--- config.mk ---
export PLATFORM = asap7
export DESIGN_NAME = mem_arbiter
export DESIGN_NICKNAME = d
export VERILOG_FILES = /design/src/rtl/mem_arbiter.sv
export SDC_FILE = /design/constraint.sdc
export NUM_CORES = 1
export LEC_CHECK = 0
export BUFFER_PORTS_ARGS = -buffer_cell BUFx2_ASAP7_75t_R
export CAP_MARGIN = 20
export CORE_ASPECT_RATIO = 0.5
export CORE_MARGIN = 1
export CORE_UTILIZATION = 40
export CORNER = TC
export CTS_BUF_LIST = BUFx16f_ASAP7_75t_R
export DETAILED_ROUTE_END_ITERATION = 8
export GPL_TIMING_DRIVEN = 0
export MAX_ROUTING_LAYER = M5
export PLACE_DENSITY = 0.7
export SYNTH_ARGS = -nofsm -noshare
export SYNTH_HDL_FRONTEND = slang
export SYNTH_SLANG_ARGS = --single-unit
--- constraint.sdc ---
# times in ps, capacitances in fF
create_clock -name clk -period 378 [get_ports clk]
set_clock_uncertainty 5 [all_clocks]
set_input_delay 75.6 -clock clk [delete_from_list [all_inputs] [get_ports clk]]
set_output_delay 75.6 -clock clk [all_outputs]
set_load 1 [all_outputs]
--- src/rtl/mem_arbiter.sv ---
`default_nettype none
// ============================================================================
// Module   : mem_arbiter
// Purpose  : Arbitrates a fetch port and a data port onto one shared
//            backing-memory port. One transaction is outstanding at a time.
//            The data port has priority, but the fetch port is guaranteed a
//            grant after STARVE_LIMIT consecutive data grants. A transaction
//            that sees no mem_ack for TIMEOUT cycles is aborted: the owner
//            gets a valid pulse with zero read data, and err is set.
// Ports    : clk, rst_n                 clock, asynchronous active-low reset
//            if_req/if_addr             fetch request (level-held until valid)
//            if_rdata/if_valid/if_stall fetch response and pipeline hold
//            me_rd/me_wr/me_addr/me_wdata/me_wstrb  data request
//            me_rdata/me_valid/me_stall data response and pipeline hold
//            mem_req/mem_we/mem_addr/mem_wdata/mem_wstrb  memory request
//            mem_rdata/mem_ack          memory response
//            err                        sticky timeout flag
// Revision : 1.0  initial release
// ============================================================================
module mem_arbiter #(
  parameter int STARVE_LIMIT = 4,
  parameter int TIMEOUT      = 64
) (
  input  logic        clk,
  input  logic        rst_n,
  // fetch port
  input  logic        if_req,
  input  logic [31:0] if_addr,
  output logic [31:0] if_rdata,
  output logic        if_valid,
  output logic        if_stall,
  // data port
  input  logic        me_rd,
  input  logic        me_wr,
  input  logic [31:0] me_addr,
  input  logic [31:0] me_wdata,
  input  logic [3:0]  me_wstrb,
  output logic [31:0] me_rdata,
  output logic        me_valid,
  output logic        me_stall,
  // backing memory
  output logic        mem_req,
  output logic        mem_we,
  output logic [31:0] mem_addr,
  output logic [31:0] mem_wdata,
  output logic [3:0]  mem_wstrb,
  input  logic [31:0] mem_rdata,
  input  logic        mem_ack,
  // status
  output logic        err
);

  localparam int c_STARVE_W = $clog2(STARVE_LIMIT + 1);
  localparam int c_TO_W     = (TIMEOUT > 1) ? $clog2(TIMEOUT) : 1;
  localparam logic [c_STARVE_W-1:0] c_STARVE_MAX = c_STARVE_W'(STARVE_LIMIT);
  localparam logic [c_TO_W-1:0]     c_TO_LAST    = c_TO_W'(TIMEOUT - 1);

  typedef enum logic [1:0] {
    IDLE    = 2'd0,
    IF_BUSY = 2'd1,
    ME_BUSY = 2'd2
  } state_t;

  state_t                  r_state;
  state_t                  w_next_state;
  logic [c_STARVE_W-1:0]   r_starve;
  logic [c_TO_W-1:0]       r_to_cnt;

  logic w_me_req;
  logic w_busy;
  logic w_turnaround;
  logic w_grant_if;
  logic w_grant_me;
  logic w_ack;
  logic w_abort;

  assign w_me_req     = me_rd | me_wr;
  assign w_busy       = (r_state != IDLE);
  // The cycle carrying a completion pulse is a turnaround cycle: the served
  // port's level-held request is stale, so nothing is granted and both ports
  // re-arbitrate together on the following cycle.
  assign w_turnaround = if_valid | me_valid;

  assign mem_req  = w_busy;
  assign if_stall = if_req & ~if_valid;
  assign me_stall = w_me_req & ~me_valid;

  // State register
  always_ff @(posedge clk or negedge rst_n) begin
    if (!rst_n) begin
      r_state <= IDLE;
    end else begin
      r_state <= w_next_state;
    end
  end

  // Arbitration and next state
  always_comb begin
    w_grant_if   = 1'b0;
    w_grant_me   = 1'b0;
    w_ack        = w_busy & mem_ack;
    w_abort      = w_busy & ~mem_ack & (r_to_cnt == c_TO_LAST);
    w_next_state = r_state;

    if (!w_busy && !w_turnaround) begin
      if (w_me_req && if_req) begin
        // Data wins unless the fetch port has already waited out its quota.
        if (r_starve == c_STARVE_MAX) begin
          w_grant_if = 1'b1;
        end else begin
          w_grant_me = 1'b1;
        end
      end else begin
        w_grant_me = w_me_req;
        w_grant_if = if_req;
      end
    end

    if (w_grant_if) begin
      w_next_state = IF_BUSY;
    end else if (w_grant_me) begin
      w_next_state = ME_BUSY;
    end else if (w_ack || w_abort) begin
      w_next_state = IDLE;
    end
  end

  // Datapath, response and counters
  always_ff @(posedge clk or negedge rst_n) begin
    if (!rst_n) begin
      mem_we    <= 1'b0;
      mem_addr  <= 32'd0;
      mem_wdata <= 32'd0;
      mem_wstrb <= 4'd0;
      if_rdata  <= 32'd0;
      if_valid  <= 1'b0;
      me_rdata  <= 32'd0;
      me_valid  <= 1'b0;
      err       <= 1'b0;
      r_starve  <= '0;
      r_to_cnt  <= '0;
    end else begin
      if_valid <= 1'b0;
      me_valid <= 1'b0;

      if (w_grant_if) begin
        mem_addr  <= if_addr;
        mem_we    <= 1'b0;
        mem_wdata <= 32'd0;
        mem_wstrb <= 4'd0;
        r_to_cnt  <= '0;
        r_starve  <= '0;
      end else if (w_grant_me) begin
        // me_wr dominates when both read and write are asserted.
        mem_addr  <= me_addr;
        mem_we    <= me_wr;
        mem_wdata <= me_wdata;
        mem_wstrb <= me_wr ? me_wstrb : 4'd0;
        r_to_cnt  <= '0;
        if (if_req && (r_starve != c_STARVE_MAX)) begin
          r_starve <= r_starve + 1'b1;
        end
      end else if (w_ack) begin
        if (r_state == IF_BUSY) begin
          if_valid <= 1'b1;
          if_rdata <= mem_rdata;
        end else begin
          me_valid <= 1'b1;
          if (!mem_we) begin
            me_rdata <= mem_rdata;
          end
        end
      end else if (w_abort) begin
        err <= 1'b1;
        if (r_state == IF_BUSY) begin
          if_valid <= 1'b1;
          if_rdata <= 32'd0;
        end else begin
          me_valid <= 1'b1;
          me_rdata <= 32'd0;
        end
      end else if (w_busy) begin
        r_to_cnt <= r_to_cnt + 1'b1;
      end
    end
  end

endmodule
`default_nettype wire

==> metrics.csv, run 1 <==
stage,metric,value,unit
die,ios,277,
sta,drv_slew,0,
critical_path,cpPeakStageDelay,60,ps
critical_path,crit_family,buffers and inverters,
synth,synth.distinct_cells,30,
drt,dr_wl_m4,176,µm
clock_network,cts_tree,done,
critical_path,crit_arrival,222,ps
grt,m3_usage,0.177,
pwr,p_total,2.56,mW
finish,multi_input_area,32.3,µm²
critical_path,cp-startpoint,r_state[1],
die,die_area,315,µm²
critical_path,r2r-start,r_to_cnt[2],
grt,grt_max_degree,43,
critical_path,start_kind,flop,
pwr,p_clk_frac,0.209,
sta,tightest_slew,86.3,ps
clock_network,htree_levels,4,
sta,rsz0062_at_grt,false,
finish,final_cell_mix,"288 x BUFx2, 151 x INVx1, 147 x DFFASRHQNx1, 147 x TIEHIx1, 101 x AND2x2",
grt,grt-ovfl-total,0,
sta,finalHoldViolations,0,
critical_path,rrSetupSlack,91,ps
sta,clock.fmax,3.30,GHz
place,gp_congestion,0.614,
clock_network,cts.sink_count,147,
critical_path,r2r_cells,5,
place,placed_area,128,µm²
place,portBuffers,276,
clock_network,numCtsBuffers,17,
clock_network,clkTransAtPathRegs,12,ps
clock_network,cts_buffer_depth,2,
pwr,intPower,1.74,mW
sta,setup_viol,0,
drt,wl_per_cell,2.08,µm
synth,syn_inst,619,
grt,gr-usage-m4,0.0275,
clock_network,cts.repair.resized,0,
drt,final_antenna_net_count,0,
grt,grt_pass1_vias,7343,
pwr,power_switching_share,0.320,
grt,busiest_layer,M2,
run,drv_cap,0,
die,die_h,13.1,µm
finish,fillerInstances,1281,
sta,period_share,0.801,
drt,first_pass_iters,4,
critical_path,crit-reg2reg-capture,if_rdata[23],
finish,num_antenna_cells,0,
pwr,p_comb_frac,0.462,
clock_network,cts_hold_buf,0,
synth,synth_area,98.0,µm²
finish,nets,1201,
synth,postSynthAreaPerCell,0.158,µm²
status,outcome,completed,
critical_path,worst-setup-path-type,flop to primary output,
finish,final_cell_area,135,µm²
clock_network,clk_latency,59,ps
sta,fin_setup_tns,0,ps
pwr,leakagePower,94.9,nW
pwr,power_density,19000,nW/µm²
pwr,vdd.ir_drop.worst,10300,µV
critical_path,worstPathCellList,"BUFx6f, AND2x2, INVx1, BUFx2",
die,fp-row-count,40,
drt,drt_first_iter_violations,251,
drt,vias_per_cell,6.52,
pwr,p_sw,0.819,mW
grt,m2_usage,0.193,
drt,wl_m3,1100,µm
drt,vias,7540,
clock_network,clockRootBuffer,BUFx16f,
critical_path,path_buf_inv,3,
critical_path,crit_fanout,8,
grt,grt_pass1_wl,3680,µm
drt,m2_length,856,µm
die,die_w,24.1,µm
drt,drc,0,
clock_network,cts_setup_buffers,0,
critical_path,cp.required,297,ps
finish,areaGrowthSynthToFinish,37.4,%
synth,yosys_warnings,1,
finish,drive_gt1_frac,0.511,
synth,ys_ff_latch,147,
critical_path,cp_slowest_cell,DFFASRHQNx1,
finish,fin_util,0.565,
sta,slew_headroom,0.730,
synth,ys_seq_area_frac,0.569,
finish,seqCellArea,55.7,µm²
pwr,p_seq_frac,0.328,
die,initial_core_util,0.411,
sta,finalCriticalPeriod,303,ps
place,dp_hpwl,1860,µm
finish,final_common_cell,BUFx2,
critical_path,end_kind,primary output,
drt,routed_wl,2410,µm
die,core,239,µm²
grt,track_usage,0.121,
min_path,hp-class,primary input to asynchronous set/reset pin,
-- layout make-up --
type	count	area share
Sequential cell	147	0.414
Timing Repair Buffer	279	0.159
Tap cell	80	0.0173
Tie cell	147	0.0477
Buffer	34	0.0252
Inverter	150	0.0487
Multi-Input combinational cell	287	0.239
Clock inverter	15	0.00866
Clock buffer	17	0.0405
-- flip-flops by register name, indices dropped and copies added, names as in the netlist --
signal     flops
mem_we         1
err            1
me_rdata      32
mem_wdata     32
r_to_cnt       6
mem_wstrb      4
if_valid       1
r_starve       3
me_valid       1
mem_addr      32
if_rdata      32
r_state        2
-- per-layer routing --
metal	share of wire	vias up
M2	0.36	4007
M7	0	-
M1	-	2749
M5	0.11	0
M6	0	0
M4	0.073	260
M3	0.46	524
-- worst max-delay path by stage --
| stage | to | slack [ps] | cells past startpoint |
|---|---|---|---|
| finish | mem_req | 75 | 4 |
| floorplan | me_rdata[10] | 117 | 5 |
| global placement | mem_addr[10] | 25 | 1 |
| CTS | mem_req | 72 | 4 |
| global route | mem_req | 66 | 4 |
| detailed placement | mem_addr[28] | 96 | 6 |
-- metrics by stage --
step	setup slack [ps]	cells	hold slack, ps
after floorplan	117	765	48.7
final	75.3	1156	19.1
after global placement	24.7	1121	51.1
after detailed placement	96.4	1124	51.0
after global routing	66.4	1156	19.5
after CTS	72.1	1156	18.7
-- cells in the mapped netlist (all sizes together) --
| cell | number | share of area |
|---|---|---|
| AND2 | 101 | 0.090 |
| AND3 | 5 | 0.0045 |
| AND4 | 1 | 0.0012 |
| AO21 | 9 | 0.0080 |
| AO211 | 1 | 0.0024 |
| AO22 | 68 | 0.10 |
| AO221 | 33 | 0.049 |
| AO32 | 2 | 0.0024 |
| AOI21 | 3 | 0.0036 |
| BUF | 34 | 0.035 |
| DFFASRHQN | 147 | 0.57 |
| INV | 150 | 0.067 |
| NAND2 | 3 | 0.0033 |
| NOR2 | 2 | 0.0018 |
| OA21 | 34 | 0.035 |
| OA211 | 3 | 0.0036 |
| OA22 | 1 | 0.0015 |
| OAI21 | 6 | 0.0071 |
| OAI22 | 1 | 0.0015 |
| OR2 | 3 | 0.0027 |
| OR3 | 7 | 0.0063 |
| OR4 | 3 | 0.0031 |
| TIEHI | 1 | 0.00045 |
| XNOR2 | 1 | 0.0016 |
-- logic make-up (layout without fill, tap and decap cells) --
family,Yosys count,count (layout),share of synthesized area
xor gates and xnor gates,1,1,0.00164
buffers and inverters,184,495,0.102
DFF,147,147,0.569
AOI/OAI and AO/OA,161,161,0.215
other,1,147,0.000446
and+or+nand+nor,125,125,0.113
-- worst reg2reg max path, delay by kind of cell (launching register included) --
family / cells / stage delay (ps)
compound gates: 2 / 68
buf+inv: 1 / 38
simple gates: 2 / 93
flops: 1 / 74
-- power groups by stage --
stage	clock network, mW	logic, mW	registers [mW]
2_1_floorplan	0	0.821	0.837
3_3_place_gp	0	1.17	0.846
3_5_place_dp	0	1.19	0.848
4_1_cts	0.542	1.19	0.841
5_1_grt	0.558	1.24	0.849
6_report	0.536	1.18	0.839
No activity file was read; power rests on OpenSTA's default activity.
==> run 2, diff against run 1 <==
--- a/config.mk
+++ b/config.mk
@@ -15,7 +15,7 @@
 export DETAILED_ROUTE_END_ITERATION = 8
 export GPL_TIMING_DRIVEN = 0
 export MAX_ROUTING_LAYER = M5
-export PLACE_DENSITY = 0.7
+export PLACE_DENSITY = 0.73
 export SYNTH_ARGS = -nofsm -noshare
 export SYNTH_HDL_FRONTEND = slang
 export SYNTH_SLANG_ARGS = --single-unit
==> constraint.sdc (replaced) <==
# times in ps, capacitances in fF
create_clock -name clk -period 250 [get_ports clk]
set_clock_uncertainty 5 [all_clocks]
set_input_delay 50 -clock clk [delete_from_list [all_inputs] [get_ports clk]]
set_output_delay 50 -clock clk [all_outputs]
set_load 1 [all_outputs]
==> metrics.csv, run 2 (synthesis results as in run 1) <==
stage,metric,value,unit,change
critical_path,crit-reg2reg-capture,me_rdata[4],,
drt,wl_per_cell,2.13,µm,+2.2%
min_path,hp-class,primary input to asynchronous set/reset pin,,
die,die_h,13.1,µm,unchanged
critical_path,worst-setup-path-type,flop to flop,,
sta,whs,-0.443,ps,-19.6 ps
clock_network,cts.sink_count,147,,unchanged
grt,track_usage,0.125,,+0.00406
sta,finalHoldViolations,2,,+2
drt,final_antenna_net_count,0,,unchanged
clock_network,clk_latency,60,ps,about the same
place,dp_hpwl,1850,µm,-0.50%
run,drv_cap,0,,unchanged
critical_path,r2r-start,r_to_cnt[3],,
drt,vias,7657,,+1.6%
pwr,p_total,4.05,mW,+58%
clock_network,clockRootBuffer,BUFx16f,,
drt,drc,0,,unchanged
place,gp_congestion,0.615,,+0.29%
drt,drt_first_iter_violations,221,,-12%
die,die_w,24.1,µm,unchanged
die,core,239,µm²,unchanged
sta,drv_slew,0,,unchanged
pwr,power_switching_share,0.315,,-0.00565
place,portBuffers,276,,unchanged
sta,tightest_slew,118,ps,+32.0 ps
finish,fillerInstances,1252,,-2.3%
critical_path,crit_fanout,8,,unchanged
finish,final_common_cell,BUFx2,,
critical_path,crit_arrival,316,ps,+94 ps
critical_path,rrSetupSlack,-22,ps,-113 ps
sta,period_share,1.09,,
clock_network,cts_buffer_depth,2,,unchanged
status,violations,"negative hold slack, negative setup slack",,
finish,num_antenna_cells,0,,unchanged
clock_network,numCtsBuffers,17,,unchanged
sta,rsz0062_at_grt,true,,
sta,clock.fmax,3.68,GHz,
finish,areaGrowthSynthToFinish,42.5,%,
clock_network,cts_tree,done,,
die,ios,277,,unchanged
pwr,p_clk_frac,0.194,,-0.015
finish,final_cell_area,140,µm²,+3.7%
die,initial_core_util,0.411,,unchanged
clock_network,cts_hold_buf,0,,unchanged
grt,grt-ovfl-total,0,,unchanged
sta,setup_ws,-21.8,ps,-97.2 ps
status,outcome,finished with violations,,
finish,drive_gt1_frac,0.525,,+0.0137
critical_path,cp.required,294,ps,-3 ps
sta,finalCriticalPeriod,272,ps,
pwr,power_density,29000,nW/µm²,+53%
pwr,p_comb_frac,0.493,,+0.031
pwr,intPower,2.78,mW,+60%
die,fp-row-count,40,,unchanged
finish,final_cell_mix,"280 x BUFx2, 151 x INVx1, 147 x DFFASRHQNx1, 147 x TIEHIx1, 89 x AND2x2",,
sta,setup_viol,133,,+133
clock_network,htree_levels,4,,unchanged
finish,multi_input_area,33.0,µm²,+2.2%
drt,routed_wl,2520,µm,+4.7%
pwr,vdd.ir_drop.worst,15800,µV,+53%
clock_network,clkTransAtPathRegs,12,ps,about the same
finish,seqCellArea,55.7,µm²,unchanged
finish,nets,1230,,+2.4%
critical_path,end_kind,flop,,
grt,grt_max_degree,60,,+40%
drt,first_pass_iters,4,,unchanged
grt,grt_pass1_vias,7395,,+0.71%
critical_path,r2r_cells,5,,unchanged
pwr,leakagePower,105,nW,+11%
grt,grt_pass1_wl,3760,µm,+2.3%
finish,fin_util,0.585,,+0.0208
die,die_area,315,µm²,unchanged
pwr,p_seq_frac,0.313,,-0.015
critical_path,start_kind,flop,,
pwr,p_sw,1.27,mW,+56%
sta,slew_headroom,0.630,,-0.100
drt,vias_per_cell,6.46,,-0.93%
place,placed_area,128,µm²,about the same
==> run 2: changes by cell type in the layout (fill, tap and decap cells not counted), moves of 2 or more <==
cell / delta
BUFx6f: +18
BUFx12f: +5
BUFx4f: +2
INVx2: +3
INVx4: -2
BUFx3: +13
BUFx2: -8
AND2x4: +12
AND2x2: -12
==> run 2: through the flow <==
step	worst slack (ps)	setup TNS, ps	instances
2_1_floorplan	-10.0	-480	765
3_3_place_gp	-70.9	-11231	1121
3_5_place_dp	-30.4	-2584	1123
4_1_cts	-19.5	-1828	1177
5_1_grt	-26.9	-2810	1185
6_report	-21.8	-2194	1185
==> run 2: final cells by class <==
cell class                 instances  share of cell area
buffer                            34              0.0340
tap                               80              0.0167
sequential                       147               0.399
clock buffer                      17              0.0391
clock inverter                    15             0.00689
inverter                         150              0.0474
multi-input combinational        287               0.236
timing repair buffer             308               0.175
tie                              147              0.0460
==> run 2: worst max path at each step <==
stage	startpoint	endpoint	cells after the start	slack, ps
after floorplan	r_to_cnt[2]	me_rdata[10]	5	-10
after global placement	rst_n	mem_wdata[2]	1	-71
after detailed placement	r_to_cnt[2]	me_rdata[5]	5	-30
after CTS	r_to_cnt[2]	me_rdata[4]	5	-20
after global routing	r_state[1]	mem_addr[1]	7	-27
final	r_to_cnt[3]	me_rdata[4]	5	-22
==> run 2: power by group through the flow <==
stage	registers [mW]	clock network, mW	logic (mW)
after floorplan	1.27	0	1.25
after global placement	1.28	0	1.78
after detailed placement	1.28	0	1.80
after CTS	1.27	0.795	1.96
after global routing	1.28	0.821	2.10
final	1.27	0.787	2.00
==> run 2: layer usage <==
metal,GRT usage,wire (µm),vias up
M2,0.193,874,4044
M7,-,0,-
M5,0.0621,268,0
M1,-,-,2807
M6,-,0,0
M4,0.0281,175,256
M3,0.193,1200,550
==> run 2: timing repair <==
item                                   in CTS  in global routing
gates cloned                                8                  3
pin swaps                                  33                 12
setup buffers                              14                  5
setup endpoints to repair                 134                140
endpoints found under the hold margin       0                  0
resized for setup                          42                 25
==> run 2: worst max-delay path: stages, from the launching register on <==
cell and delay (ps):
DFFASRHQNx1 66, OR4x1 43, OA22x2 30, AO221x2 56, BUFx6f 31, AO22x2 26
==> run 3, diff against run 2 <==
--- a/config.mk
+++ b/config.mk
@@ -9,13 +9,13 @@
 export CAP_MARGIN = 20
 export CORE_ASPECT_RATIO = 0.5
 export CORE_MARGIN = 1
-export CORE_UTILIZATION = 40
+export CORE_UTILIZATION = 46
 export CORNER = TC
 export CTS_BUF_LIST = BUFx16f_ASAP7_75t_R
 export DETAILED_ROUTE_END_ITERATION = 8
 export GPL_TIMING_DRIVEN = 0
 export MAX_ROUTING_LAYER = M5
-export PLACE_DENSITY = 0.73
+export PLACE_DENSITY = 0.81
 export SYNTH_ARGS = -nofsm -noshare
 export SYNTH_HDL_FRONTEND = slang
 export SYNTH_SLANG_ARGS = --single-unit
==> metrics.csv, run 3 (synthesis results as in run 1) <==
stage,metric,value,unit,change
critical_path,crit_fanout,8,,unchanged
finish,drive_gt1_frac,0.528,,+0.00309
critical_path,start_kind,flop,,
pwr,leakagePower,108,nW,+2.6%
clock_network,clkTransAtPathRegs,11,ps,about the same
critical_path,cp.required,294,ps,about the same
grt,track_usage,0.144,,+0.0192
die,die_w,22.6,µm,-6.2%
finish,seqCellArea,55.7,µm²,unchanged
critical_path,end_kind,flop,,
run,drv_cap,0,,unchanged
sta,finalHoldViolations,0,,-2
sta,slew_headroom,0.758,,+0.128
clock_network,cts_buffer_depth,2,,unchanged
critical_path,rrSetupSlack,-26,ps,-4 ps
critical_path,worst-setup-path-type,flop to flop,,
clock_network,clk_latency,59,ps,about the same
clock_network,cts_tree,done,,
sta,drv_slew,0,,unchanged
die,core,206,µm²,-14%
clock_network,clockRootBuffer,BUFx16f,,
clock_network,htree_levels,4,,unchanged
finish,fin_util,0.688,,+0.102
finish,final_common_cell,BUFx2,,
grt,grt-ovfl-total,0,,unchanged
sta,finalCriticalPeriod,276,ps,+3.69 ps
grt,grt_max_degree,46,,-23%
die,fp-row-count,37,,-7.5%
pwr,vdd.ir_drop.worst,11400,µV,-27%
sta,period_share,1.10,,+0.0148
place,pre_cts_slack,-29.8,ps,+0.548 ps
pwr,power_density,29300,nW/µm²,+1.0%
critical_path,r2r_cells,5,,unchanged
die,initial_core_util,0.477,,+0.0659
drt,drt_first_iter_violations,259,,+17%
min_path,min_to,if_rdata[6],,
sta,setup_ws,-25.5,ps,-3.69 ps
grt,grt_pass1_wl,3880,µm,+3.1%
finish,nets,1233,,+0.24%
finish,areaGrowthSynthToFinish,44.3,%,
status,outcome,finished with violations,,
sta,tightest_slew,77.4,ps,-40.9 ps
place,gp_congestion,0.633,,+2.9%
die,die_area,279,µm²,-12%
drt,wl_per_cell,2.15,µm,+0.89%
drt,vias_per_cell,6.67,,+3.2%
drt,drc,0,,unchanged
finish,final_cell_mix,"281 x BUFx2, 150 x INVx1, 147 x DFFASRHQNx1, 147 x TIEHIx1, 64 x AND2x2",,
drt,routed_wl,2540,µm,+0.63%
critical_path,crit_arrival,320,ps,+4 ps
die,die_h,12.3,µm,-5.7%
min_path,hold_path_depth,2,,
sta,rsz0062_at_grt,true,,
finish,num_antenna_cells,0,,unchanged
status,violations,negative setup slack,,
finish,fillerInstances,985,,-21%
drt,first_pass_iters,4,,unchanged
sta,fin_setup_tns,-2467,ps,-273 ps
sta,clock.fmax,3.63,GHz,-1.3%
drt,final_antenna_net_count,0,,unchanged
place,dp_hpwl,1870,µm,+0.95%
min_path,hp-class,primary input to flop,,
critical_path,crit-reg2reg-capture,me_rdata[23],,
sta,setup_viol,136,,+2.3%
min_path,min_from,mem_rdata[6],,
die,ios,277,,unchanged
place,portBuffers,276,,unchanged
grt,grt_pass1_vias,7569,,+2.4%
clock_network,cts.sink_count,147,,unchanged
drt,vias,7879,,+2.9%
critical_path,r2r-start,r_to_cnt[3],,
clock_network,numCtsBuffers,17,,unchanged
finish,multi_input_area,34.4,µm²,+4.5%
## run 3: changes by cell type in the layout (fill, tap and decap cells not counted), moves of 2 or more
cell / change
AND2x2: -25
AND2x4: +25
BUFx3: +5
BUFx4f: -3
BUFx6f: -2
INVx2: +2
## run 3: worst max-delay path by stage
stage / start / endpoint / slack, ps / depth (start not counted)
global placement: rst_n / me_rdata[8] / -68 / 1
detailed placement: r_to_cnt[4] / me_rdata[25] / -30 / 5
finish: r_to_cnt[3] / me_rdata[23] / -26 / 5
CTS: r_to_cnt[3] / me_rdata[21] / -21 / 5
global route: r_state[1] / r_to_cnt[1] / -30 / 7
floorplan: r_to_cnt[2] / me_rdata[10] / -10 / 5
## run 3: report_power, final
| part | total, mW | switching (mW) | internal [mW] |
|---|---|---|---|
| registers | 1.27 | 0.115 | 1.15 |
| clock network | 0.789 | 0.309 | 0.480 |
| logic | 2.09 | 0.883 | 1.20 |
## run 3: what timing repair did
item	CTS	global route
hold buffers	1	0
pin swaps	32	19
gates resized for setup	74	17
setup buffers	18	1
cloned	11	1
setup endpoints to repair	134	140
hold endpoints to repair	24	0
## run 3: metrics by stage
step           instance area, µm²  power (mW)  instances  hold WS, ps
4_1_cts                       140        4.11       1180         3.34
6_report                      141        4.14       1182         6.60
2_1_floorplan                 105        2.51        765         23.8
3_5_place_dp                  128        3.08       1118         52.0
5_1_grt                       141        4.29       1182         3.81
3_3_place_gp                  127        3.05       1115         52.6
## run 3: routing by layer
metal	global-route usage	routed length, µm	vias up
M1	-	-	2813
M2	0.229	832	4175
M3	0.226	1230	647
M4	0.0337	237	244
M5	0.0578	240	0
M6	-	0	0
M7	-	0	-
## run 3: worst max-delay path: stages, from the launching register on
cell	delay (ps)
DFFASRHQNx1	65
OR4x1	45
OA22x2	30
AO221x2	57
BUFx6f	31
AO22x2	26
## run 3: layout make-up
class,instances,share of cell area
Clock inverter,15,0.00681
Multi-Input combinational cell,287,0.244
Tie cell,147,0.0455
Tap cell,74,0.0153
Sequential cell,147,0.394
Buffer,34,0.0336
Inverter,150,0.0466
Timing Repair Buffer,311,0.176
Clock buffer,17,0.0386
